<file path="src/rtl/bf_core_v2.sv">
// bf_core_v2: parametrised 3-bit-opcode tape-machine core with valid/ready
// byte streams, program-end halt and unmatched-bracket error detection.
// Optional feature macro: BF_CORE_V2_SP_BOUNDS_EN (trap on sp over/underflow).
module bf_core_v2 #(
  parameter int unsigned CELL_WIDTH = 8,
  parameter int unsigned SP_WIDTH   = 16,
  parameter int unsigned PC_WIDTH   = 16,
  parameter logic [PC_WIDTH-1:0] PROG_LEN = PC_WIDTH'(16'hFFFF)
) (
  input  logic                  clock,
  input  logic                  reset_n,
  output logic                  tape_we,
  output logic [SP_WIDTH-1:0]   sp,
  input  logic [CELL_WIDTH-1:0] tape_data_read,
  output logic [CELL_WIDTH-1:0] tape_data_write,
  output logic [PC_WIDTH-1:0]   pc,
  input  logic [2:0]            pmem_data_read,
  output logic                  out_valid,
  output logic [CELL_WIDTH-1:0] out_data,
  input  logic                  out_ready,
  input  logic                  in_valid,
  input  logic [CELL_WIDTH-1:0] in_data,
  output logic                  in_ready,
  output logic                  halted,
  output logic                  error
);

  localparam int unsigned DEPTH_WIDTH = PC_WIDTH + 1;

  typedef enum logic [2:0] {
    OP_INC   = 3'd0,
    OP_DEC   = 3'd1,
    OP_INCSP = 3'd2,
    OP_DECSP = 3'd3,
    OP_JZ    = 3'd4,
    OP_JNZ   = 3'd5,
    OP_OUT   = 3'd6,
    OP_IN    = 3'd7
  } op_e;

  typedef enum logic [2:0] {
    S_FETCH     = 3'd0,
    S_DECODE    = 3'd1,
    S_EXECUTE   = 3'd2,
    S_WRITEBACK = 3'd3,
    S_SKIP      = 3'd4,
    S_OUT_WAIT  = 3'd5,
    S_IN_WAIT   = 3'd6,
    S_HALT      = 3'd7
  } state_e;

  state_e                 state_q, state_d;
  op_e                    op_q, op_d;
  logic [CELL_WIDTH-1:0]  cell_q, cell_d;
  logic [SP_WIDTH-1:0]    sp_tmp_q, sp_tmp_d;
  logic [DEPTH_WIDTH-1:0] depth_q, depth_d;
  logic                   dir_q, dir_d;   // 0 scans right, 1 scans left

  logic [PC_WIDTH-1:0]    pc_d;
  logic [SP_WIDTH-1:0]    sp_d;
  logic                   tape_we_d;
  logic [CELL_WIDTH-1:0]  tape_data_write_d;
  logic                   out_valid_d;
  logic [CELL_WIDTH-1:0]  out_data_d;
  logic                   in_ready_d;
  logic                   halted_d;
  logic                   error_d;

  op_e                    rom_op;
  op_e                    open_op;
  op_e                    close_op;

  // State and registered outputs; synchronous reset clears everything
  always_ff @(posedge clock) begin
    if (!reset_n) begin
      state_q         <= S_FETCH;
      op_q            <= OP_INC;
      cell_q          <= '0;
      sp_tmp_q        <= '0;
      depth_q         <= '0;
      dir_q           <= 1'b0;
      pc              <= '0;
      sp              <= '0;
      tape_we         <= 1'b0;
      tape_data_write <= '0;
      out_valid       <= 1'b0;
      out_data        <= '0;
      in_ready        <= 1'b0;
      halted          <= 1'b0;
      error           <= 1'b0;
    end else begin
      state_q         <= state_d;
      op_q            <= op_d;
      cell_q          <= cell_d;
      sp_tmp_q        <= sp_tmp_d;
      depth_q         <= depth_d;
      dir_q           <= dir_d;
      pc              <= pc_d;
      sp              <= sp_d;
      tape_we         <= tape_we_d;
      tape_data_write <= tape_data_write_d;
      out_valid       <= out_valid_d;
      out_data        <= out_data_d;
      in_ready        <= in_ready_d;
      halted          <= halted_d;
      error           <= error_d;
    end
  end

  // Next-state and next-output logic
  always_comb begin
    state_d           = state_q;
    op_d              = op_q;
    cell_d            = cell_q;
    sp_tmp_d          = sp_tmp_q;
    depth_d           = depth_q;
    dir_d             = dir_q;
    pc_d              = pc;
    sp_d              = sp;
    tape_we_d         = 1'b0;
    tape_data_write_d = tape_data_write;
    out_valid_d       = out_valid;
    out_data_d        = out_data;
    in_ready_d        = in_ready;
    halted_d          = halted;
    error_d           = error;
    rom_op            = op_e'(pmem_data_read);
    // Bracket that deepens the scan vs. the one that closes it
    open_op           = dir_q ? OP_JNZ : OP_JZ;
    close_op          = dir_q ? OP_JZ : OP_JNZ;

    case (state_q)
      S_FETCH: begin
        if (pc == PROG_LEN) begin
          state_d  = S_HALT;
          halted_d = 1'b1;
        end else begin
          op_d    = rom_op;
          state_d = S_DECODE;
        end
      end

      S_DECODE: begin
        case (op_q)
          OP_INC, OP_DEC: begin
            cell_d  = tape_data_read;
            state_d = S_EXECUTE;
          end
          OP_INCSP, OP_DECSP: begin
            sp_tmp_d = sp;
            state_d  = S_EXECUTE;
          end
          OP_JZ: begin
            if (tape_data_read != '0) begin
              pc_d    = pc + PC_WIDTH'(1);
              state_d = S_FETCH;
            end else begin
              depth_d = '0;
              dir_d   = 1'b0;
              state_d = S_SKIP;
            end
          end
          OP_JNZ: begin
            if (tape_data_read == '0) begin
              pc_d    = pc + PC_WIDTH'(1);
              state_d = S_FETCH;
            end else begin
              depth_d = '0;
              dir_d   = 1'b1;
              state_d = S_SKIP;
            end
          end
          OP_OUT: begin
            out_data_d  = tape_data_read;
            out_valid_d = 1'b1;
            state_d     = S_OUT_WAIT;
          end
          OP_IN: begin
            in_ready_d = 1'b1;
            state_d    = S_IN_WAIT;
          end
          default: state_d = S_FETCH;
        endcase
      end

      S_EXECUTE: begin
        state_d = S_WRITEBACK;
        case (op_q)
          OP_INC: begin
            tape_data_write_d = cell_q + CELL_WIDTH'(1);
            tape_we_d         = 1'b1;
          end
          OP_DEC: begin
            tape_data_write_d = cell_q - CELL_WIDTH'(1);
            tape_we_d         = 1'b1;
          end
          OP_INCSP: begin
`ifdef BF_CORE_V2_SP_BOUNDS_EN
            if (sp_tmp_q == '1) begin
              state_d  = S_HALT;
              halted_d = 1'b1;
              error_d  = 1'b1;
            end else begin
              sp_tmp_d = sp_tmp_q + SP_WIDTH'(1);
            end
`else
            sp_tmp_d = sp_tmp_q + SP_WIDTH'(1);
`endif
          end
          OP_DECSP: begin
`ifdef BF_CORE_V2_SP_BOUNDS_EN
            if (sp_tmp_q == '0) begin
              state_d  = S_HALT;
              halted_d = 1'b1;
              error_d  = 1'b1;
            end else begin
              sp_tmp_d = sp_tmp_q - SP_WIDTH'(1);
            end
`else
            sp_tmp_d = sp_tmp_q - SP_WIDTH'(1);
`endif
          end
          default: state_d = S_FETCH;
        endcase
      end

      S_WRITEBACK: begin
        // tape_we is high during this cycle; the RAM captures it at the edge
        if ((op_q == OP_INCSP) || (op_q == OP_DECSP)) begin
          sp_d = sp_tmp_q;
        end
        pc_d    = pc + PC_WIDTH'(1);
        state_d = S_FETCH;
      end

      S_SKIP: begin
        if (!dir_q && (pc == PROG_LEN)) begin
          state_d  = S_HALT;
          halted_d = 1'b1;
          error_d  = 1'b1;
        end else begin
          if (rom_op == open_op) begin
            depth_d = depth_q + DEPTH_WIDTH'(1);
          end else if (rom_op == close_op) begin
            depth_d = depth_q - DEPTH_WIDTH'(1);
          end
          if ((rom_op == close_op) && (depth_q == DEPTH_WIDTH'(1))) begin
            pc_d    = pc + PC_WIDTH'(1);
            state_d = S_FETCH;
          end else if (dir_q) begin
            if (pc == '0) begin
              state_d  = S_HALT;
              halted_d = 1'b1;
              error_d  = 1'b1;
            end else begin
              pc_d = pc - PC_WIDTH'(1);
            end
          end else begin
            pc_d = pc + PC_WIDTH'(1);
          end
        end
      end

      S_OUT_WAIT: begin
        if (out_ready) begin
          out_valid_d = 1'b0;
          pc_d        = pc + PC_WIDTH'(1);
          state_d     = S_FETCH;
        end
      end

      S_IN_WAIT: begin
        if (in_valid) begin
          in_ready_d        = 1'b0;
          tape_we_d         = 1'b1;
          tape_data_write_d = in_data;
          pc_d              = pc + PC_WIDTH'(1);
          state_d           = S_FETCH;
        end
      end

      S_HALT: begin
        state_d = S_HALT;
      end

      default: state_d = S_FETCH;
    endcase
  end

endmodule

</file>
<file path="config.mk">
export PLATFORM = ihp-sg13g2
export DESIGN_NAME = bf_core_v2
export DESIGN_NICKNAME = d
export VERILOG_FILES = /design/src/rtl/bf_core_v2.sv
export SDC_FILE = /design/constraint.sdc
export NUM_CORES = 1
export LEC_CHECK = 0
export ABC_AREA = 1
export BUFFER_PORTS_ARGS = -buffer_cell sg13g2_buf_2
export CORE_UTILIZATION = 58
export CTS_CLUSTER_DIAMETER = 100
export CTS_CLUSTER_SIZE = 4
export DETAILED_ROUTE_END_ITERATION = 16
export PLACE_DENSITY_LB_ADDON = 0.05
export SETUP_SLACK_MARGIN = 0.15
export SYNTH_ARGS = -nofsm -noshare
export SYNTH_HDL_FRONTEND = slang
export SYNTH_SLANG_ARGS = --single-unit
</file>
<file path="constraint.sdc">
create_clock -name clock -period 2.4 [get_ports clock]
set_input_delay 0.12 -clock clock [delete_from_list [all_inputs] [get_ports clock]]
set_output_delay 0.12 -clock clock [all_outputs]
set_load 0.02 [all_outputs]
</file>
==> impl_results.md, run 1 <==
- Critical Path AT: 2.21 ns
- Sequential area share after synthesis: 0.437
- Resize count post-CTS: 0
- Leakage power: about 400 nW
- R2R depth: 12
- HP Class: primary input to flop
- Max Freq: 491 MHz
- Drt pass-1 iters: 5
- Cell area after synthesis: approximately 11,000 um2
- First-pass GRT wire length: 34,700 um
- Top cell type by total area after synthesis: dfrbpq_1
- Max-fanout violation count: 1
- Die height: 175 um
- CTS Buf Count: 17
- Root Buffer: buf_8
- Synth warnings: 1
- Placed inst area: ~13,000 um2
- Tapcells: 0
- Synthesized area per cell: 13.6 um2
- Final Cell Area: 13,600 um2
- Crit path max-delay family: simple AND/OR/NAND/NOR gates
- Initial core utilization: 0.597
- Buf+Inv Stages, Crit Path: 4
- WL Metal4: ~940 um
- Via count: 6,035
- Reg2Reg Capture Point: depth_q[12]
- Top area cells in the synthesized netlist: dfrbpq_1 44%, a21oi_1 10%, o21ai_1 8.5%
- Core ar.: 18,900 um2
- Clock Sinks: about 100
- Vias per std cell: 5.74
- Grt ovf: 0
- Area delta synth->final: 20.0%
- Final estimated routing congestion in global placement: 0.531
- Max-slew headroom: 0.885
- Final period util: 0.848
- Worst skew pair latency: 0.30 ns
- Pre-CTS WS: 0.272 ns
- Crit path max fanout: 8
- Crit path capture: depth_q[12]
- Max Cap Viol: 0
- Register bit total from synthesis: 101
- Crit start category: flop
- I/O pin count: 76
- Clk slew on worst S/H paths: 0.03 ns
- WS Path Type: flop to flop
- Violated checks: max-fanout violations
- R2r setup slk: 0.36 ns
- Setup TNS: 0 ns
- CTS tree: done
- Pwr dens: approximately 450 nW/um2
- Critical Path Max Stage Delay: between 0.2 and 0.3 ns
- DRT iter0 DRCs: 348
- Die ar.: 30,500 um2
- Total power: 6.12 mW
- Pin count of the biggest net entering global routing: 17
- Clock H-tree levels: 4
- Ant. Diodes: 0
- Layout cell share with drive strength beyond 1: 0.109
- Slew @ Worst Pin: 0.290 ns
- Most common cell after layout, fill and taps aside: a21oi_1
- Tmin final: about 2 ns
- CP Depth: 12
- RSZ-0062 raised after global routing: no
- Initial antenna violation count: 0
- Final WS setup: 0.365 ns
- Synth Instances: 832
- Synth unique cells: 34
- Detailed-route DRC error count: 0
- CP max stage cell: dfrbpq_1
- Cell Chain, Critical Path: inv_1 > nor3_1 > nand3_1 > nor4_1 > nand4_1 > and2_1 > nand2_2 > inv_1 > a21oi_2 > inv_2 > buf_1 > nor2_1
- Final nets: 1,065
- WL per Instance: 20.0 um
- Clock tree buffer depth: 2
- Origin of the worst setup path: pc[3]
- DIE WIDTH: about 170 um
- Vias in the first global route: 5,819
- Top cell type's share of synthesized area: 0.437
- Metal2 wire length: approximately 11,000 um
- CP endpoint kind: flop
- GRT Total Usage: 0.0956
- Status: finished with violations
- Core Util, Final: 0.717
- FP Rows: 36
- # port buffers: 75
- Detailed Place HPWL: 16,700 um
- Reg2reg start: pc[3]
- Commonest cells after routing, fill and taps aside: 125 x a21oi_1, 119 x inv_1, 108 x nand2_1
- Reg area: 4950 um2
- WL final: 21,000 um
- CP Data Required Time: 2.57 ns
- Multi-input logic area: 5400 um2
- Final Hold Vio Count: 0
- Final slew viol count: 0
- Final ANT Viol Nets: 0
- Final setup vio count: 0
- Clock skew: 0.00519 ns
- Filler Cell Count: 944
- Metal3 wire length: 8670 um
- CP dominant cell by count: inv_1
- Worst vdd ir: 0.0110 V
[registers in the layout, summed over array words and instances, names as in the netlist]
| signal | cells |
|---|---|
| tape_we | 1 |
| dir_q | 1 |
| cell_q | 8 |
| in_ready | 1 |
| error | 1 |
| pc | 16 |
| halted | 1 |
| sp_tmp_q | 16 |
| out_valid | 1 |
| state_q | 3 |
| sp | 16 |
| depth_q | 17 |
| op_q | 3 |
| tape_data_write | 8 |
| out_data | 8 |
[layer usage]
| layer | track usage | up-vias | share of wire |
|---|---|---|---|
| Metal1 | - | 3177 | - |
| Metal3 | 0.139 | 191 | 0.41 |
| Metal5 | 0 | - | 0.00062 |
| Metal2 | 0.257 | 2665 | 0.54 |
| Metal4 | 0 | 2 | 0.045 |
[power breakdown]
group	switching, mW	internal [mW]
clock network	0.504	1.01
logic	1.09	0.616
registers	0.178	2.72
total	1.77	4.35
[cell usage after synthesis]
| cell type | n |
|---|---|
| a21o_1 | 8 |
| a21oi_1 | 125 |
| a21oi_2 | 2 |
| a221oi_1 | 4 |
| a22oi_1 | 3 |
| and2_1 | 3 |
| and3_1 | 8 |
| buf_1 | 30 |
| buf_2 | 1 |
| buf_4 | 3 |
| buf_8 | 3 |
| dfrbpq_1 | 101 |
| inv_1 | 108 |
| inv_2 | 1 |
| inv_4 | 1 |
| inv_8 | 1 |
| mux2_1 | 1 |
| nand2_1 | 108 |
| nand2_2 | 9 |
| nand2b_1 | 9 |
| nand3_1 | 31 |
| nand3b_1 | 2 |
| nand4_1 | 10 |
| nor2_1 | 57 |
| nor2_2 | 6 |
| nor2b_1 | 10 |
| nor3_1 | 27 |
| nor3_2 | 1 |
| nor4_1 | 11 |
| nor4_2 | 1 |
| o21ai_1 | 106 |
| tiehi | 1 |
| xnor2_1 | 34 |
| xor2_1 | 6 |
[how the worst min path moves through the flow]
stage / to / slack (ns) / from / cells past startpoint
after global routing: out_data[4] / 0.009 / tape_data_read[4] / 3
after global placement: halted / 0.29 / halted / 2
final: out_data[5] / 0.02 / tape_data_read[5] / 3
after CTS: out_data[5] / 0.006 / tape_data_read[5] / 3
after detailed placement: halted / 0.29 / halted / 2
after floorplan: out_data[4] / 0.22 / tape_data_read[4] / 2
[final cells by class]
class                   instances  share of cell area
clock buffers                  17              0.0552
repair buffers                128              0.0789
inverters                     111              0.0460
tie cells                     101              0.0540
multi-input cells             582               0.397
clock inverters                11             0.00441
flip-flops and latches        101               0.364
[cell families (layout without fill, tap and decap cells)]
family          Yosys count  count (layout)  synth area share
xor+xnor                 40              40            0.0513
buf+inv                 148             267            0.0853
other cells               1             101          0.000641
flops                   101             101             0.437
simple gates            293             293             0.219
compound gates          248             248             0.205
mux                       1               1           0.00160
[per-stage QoR]
stage | hold slack [ns] | instances
6_report | 0.0179 | 1051
5_1_grt | 0.00932 | 1051
4_1_cts | 0.00587 | 1043
3_5_place_dp | 0.289 | 1015
3_3_place_gp | 0.286 | 1015
2_1_floorplan | 0.220 | 932
[worst reg2reg max path: stages, from the launching register on]
cell      delay (ns)
dfrbpq_1        0.26
inv_1           0.12
nor3_1          0.13
nand3_1         0.14
nor4_1          0.21
nand4_1         0.22
and2_1          0.14
nand2_2         0.10
inv_1           0.15
a21oi_2         0.18
inv_2           0.09
buf_1           0.12
nor2_1          0.07
[timing repair]
action	CTS	global route
setup endpoints to repair	0	13
hold buffers	0	0
setup buffers	0	8
No activity file was read; power rests on OpenSTA's default activity.
==> inputs of run 2 (changes only) <==
==> constraint.sdc (replaced) <==
create_clock -name clock -period 1.9 [get_ports clock]
set_input_delay 0.095 -clock clock [delete_from_list [all_inputs] [get_ports clock]]
set_output_delay 0.095 -clock clock [all_outputs]
set_load 0.02 [all_outputs]
==> impl_results.md, run 2 (synthesis results as in run 1) <==
- Status: finished with violations
- Violated checks: max-fanout violations
- Initial antenna violation count: 0
- Setup TNS: 0 ns
- Final nets: around 1,200
- Detailed-route DRC error count: 0
- Layout cell share with drive strength beyond 1: 0.178
- Leakage power: 353 nW
- Worst vdd ir: between 0.01 and 0.015 V
- Clock power frac: 0.239
- Clk slew on worst S/H paths: 0.03 ns
- Pin count of the biggest net entering global routing: 17
- Critical Path Max Stage Delay: 0.21 ns
- Max-fanout violation count: 1
- Worst skew pair latency: 0.30 ns
- RSZ-0062 raised after global routing: yes
- Switch share: 0.293
- DRT iter0 DRCs: 418
- Initial core utilization: 0.597
- Cell Chain, Critical Path: inv_8 > nand3_1 > buf_8 > buf_1 > xnor2_1 > nand3_1 > nand2_2 > buf_1 > buf_2 > buf_2 > buf_1 > buf_2 > buf_2 > buf_1 > buf_2 > xor2_1 > o21ai_1 > a21oi_1
- Detailed Place HPWL: 16,500 um
- CTS Buf Count: 17
- WL final: 24,000 um
- Final slew viol count: 0
- Pint: 5.71 mW
- CP max stage cell: dfrbpq_2
- Max Freq: approximately 530 MHz
- Vias in the first global route: 6,105
- Tmin final: 1.88 ns
- CP dominant cell by count: buf_2
- Total power: 8.08 mW
- Pre-CTS WS: 0.0203 ns
- Most common cell after layout, fill and taps aside: buf_1
- Final WS setup: between 0.02 and 0.025 ns
- Top reg by flops: depth_q
- Via count: between 6,000 and 7,000
- WL per Instance: ~21 um
- Root Buffer: buf_8
- R2R depth: 18
- R2r setup slk: 0.02 ns
- CP endpoint kind: flop
- Placed inst area: 12,900 um2
- Final estimated routing congestion in global placement: 0.529
- Switch Pwr: 2.37 mW
- Grt ovf: 0
- Final setup vio count: 0
- Post-Layout Cell Count: 1,156
- Commonest cells after routing, fill and taps aside: 124 x buf_1, 119 x a21oi_1, 110 x inv_1
- Hold slack final: 0.0187 ns
- First-pass GRT wire length: ~37,000 um
- Area delta synth->final: 30.8%
- Power share of the combinational group: 0.306
- Crit start category: flop
- DIE WIDTH: between 150 and 200 um
- Core Util, Final: 0.782
- Reg area: 4980 um2
- Tapcells: 0
- Core ar.: 18,900 um2
- Max FFs per register: 17
- Sequential share of power: 0.455
- Ant. Diodes: 0
- HP Class: primary input to flop
- # port buffers: 75
- Final Cell Area: around 15,000 um2
- Max Cap Viol: 0
- CTS tree: done
- Pwr dens: around 550 nW/um2
- Critical Path AT: between 2 and 2.5 ns
- Max-slew headroom: 0.851
- Clock Sinks: 101
- Final ANT Viol Nets: 0
- Clock tree buffer depth: 2
- Slew @ Worst Pin: 0.373 ns
- Final Hold Vio Count: 0
- Vias per std cell: 5.76
- Clock H-tree levels: 4
- Final period util: 0.988
- I/O pin count: 76
- FP Rows: 36
- Inst Count DP: between 1,000 and 1,500
- WS Path Type: flop to flop
- Crit path max fanout: 8
- Cells on Worst Hold Path: 3
- GRT Total Usage: 0.100
- Clock skew: 0.00779 ns
- Multi-input logic area: 5620 um2
- Drt pass-1 iters: 5
- Die ar.: 30,500 um2
- Die height: approximately 170 um
- CP Data Required Time: 2.07 ns
- Filler Cell Count: 826
run 2: cell types whose count changed in the layout (fill, tap and decap cells not counted), sizes merged:
cell / before / now
buf: 145 / 240
dlygate4sd3: 0 / 10
run 2: timing repair:
action                                 4_1_cts  5_1_grt
setup buffers                               36       47
hold buffers                                 9        2
pin swaps                                    8       37
resized for setup                           13       78
endpoints found under the hold margin       10        2
setup endpoints to repair                   24       45
run 2: area by class of cell:
cell class / count / share of cell area
multi-input combinational: 582 / 0.379
sequential: 101 / 0.336
timing repair buffer: 233 / 0.137
clock buffer: 17 / 0.0506
tie: 101 / 0.0495
inverter: 111 / 0.0435
clock inverter: 11 / 0.00404
run 2: power groups by stage:
stage	logic (mW)	registers [mW]	clock network, mW
detailed placement	2.13	3.67	0
floorplan	1.66	3.65	0
global placement	2.08	3.65	0
CTS	2.20	3.64	1.98
global route	2.75	3.71	2.05
finish	2.47	3.68	1.93
run 2: per-layer routing:
metal | routed length, um | global-route usage | up-vias
Metal1 | - | - | 3384
Metal2 | 13000 | 0.270 | 2949
Metal3 | 9260 | 0.141 | 318
Metal4 | 1740 | 0.00549 | 6
Metal5 | 60 | 0 | -
run 2: final timing paths:
| path | from | endpoint |
|---|---|---|
| setup / recovery | op_q[2] | sp_tmp_q[7] |
| hold / removal | tape_data_read[3] | cell_q[3] |
| setup reg to reg | op_q[2] | sp_tmp_q[7] |
| hold reg to reg | halted | halted |
run 2: worst max-delay path: cells and delay by family, from the launching register on:
| kind | cells | cell delay (ns) |
|---|---|---|
| XOR/XNOR | 2 | 0.25 |
| flip-flops | 1 | 0.21 |
| AND/OR/NAND/NOR | 3 | 0.29 |
| buffers and inverters | 11 | 0.83 |
| AO/OA/AOI/OAI | 2 | 0.18 |
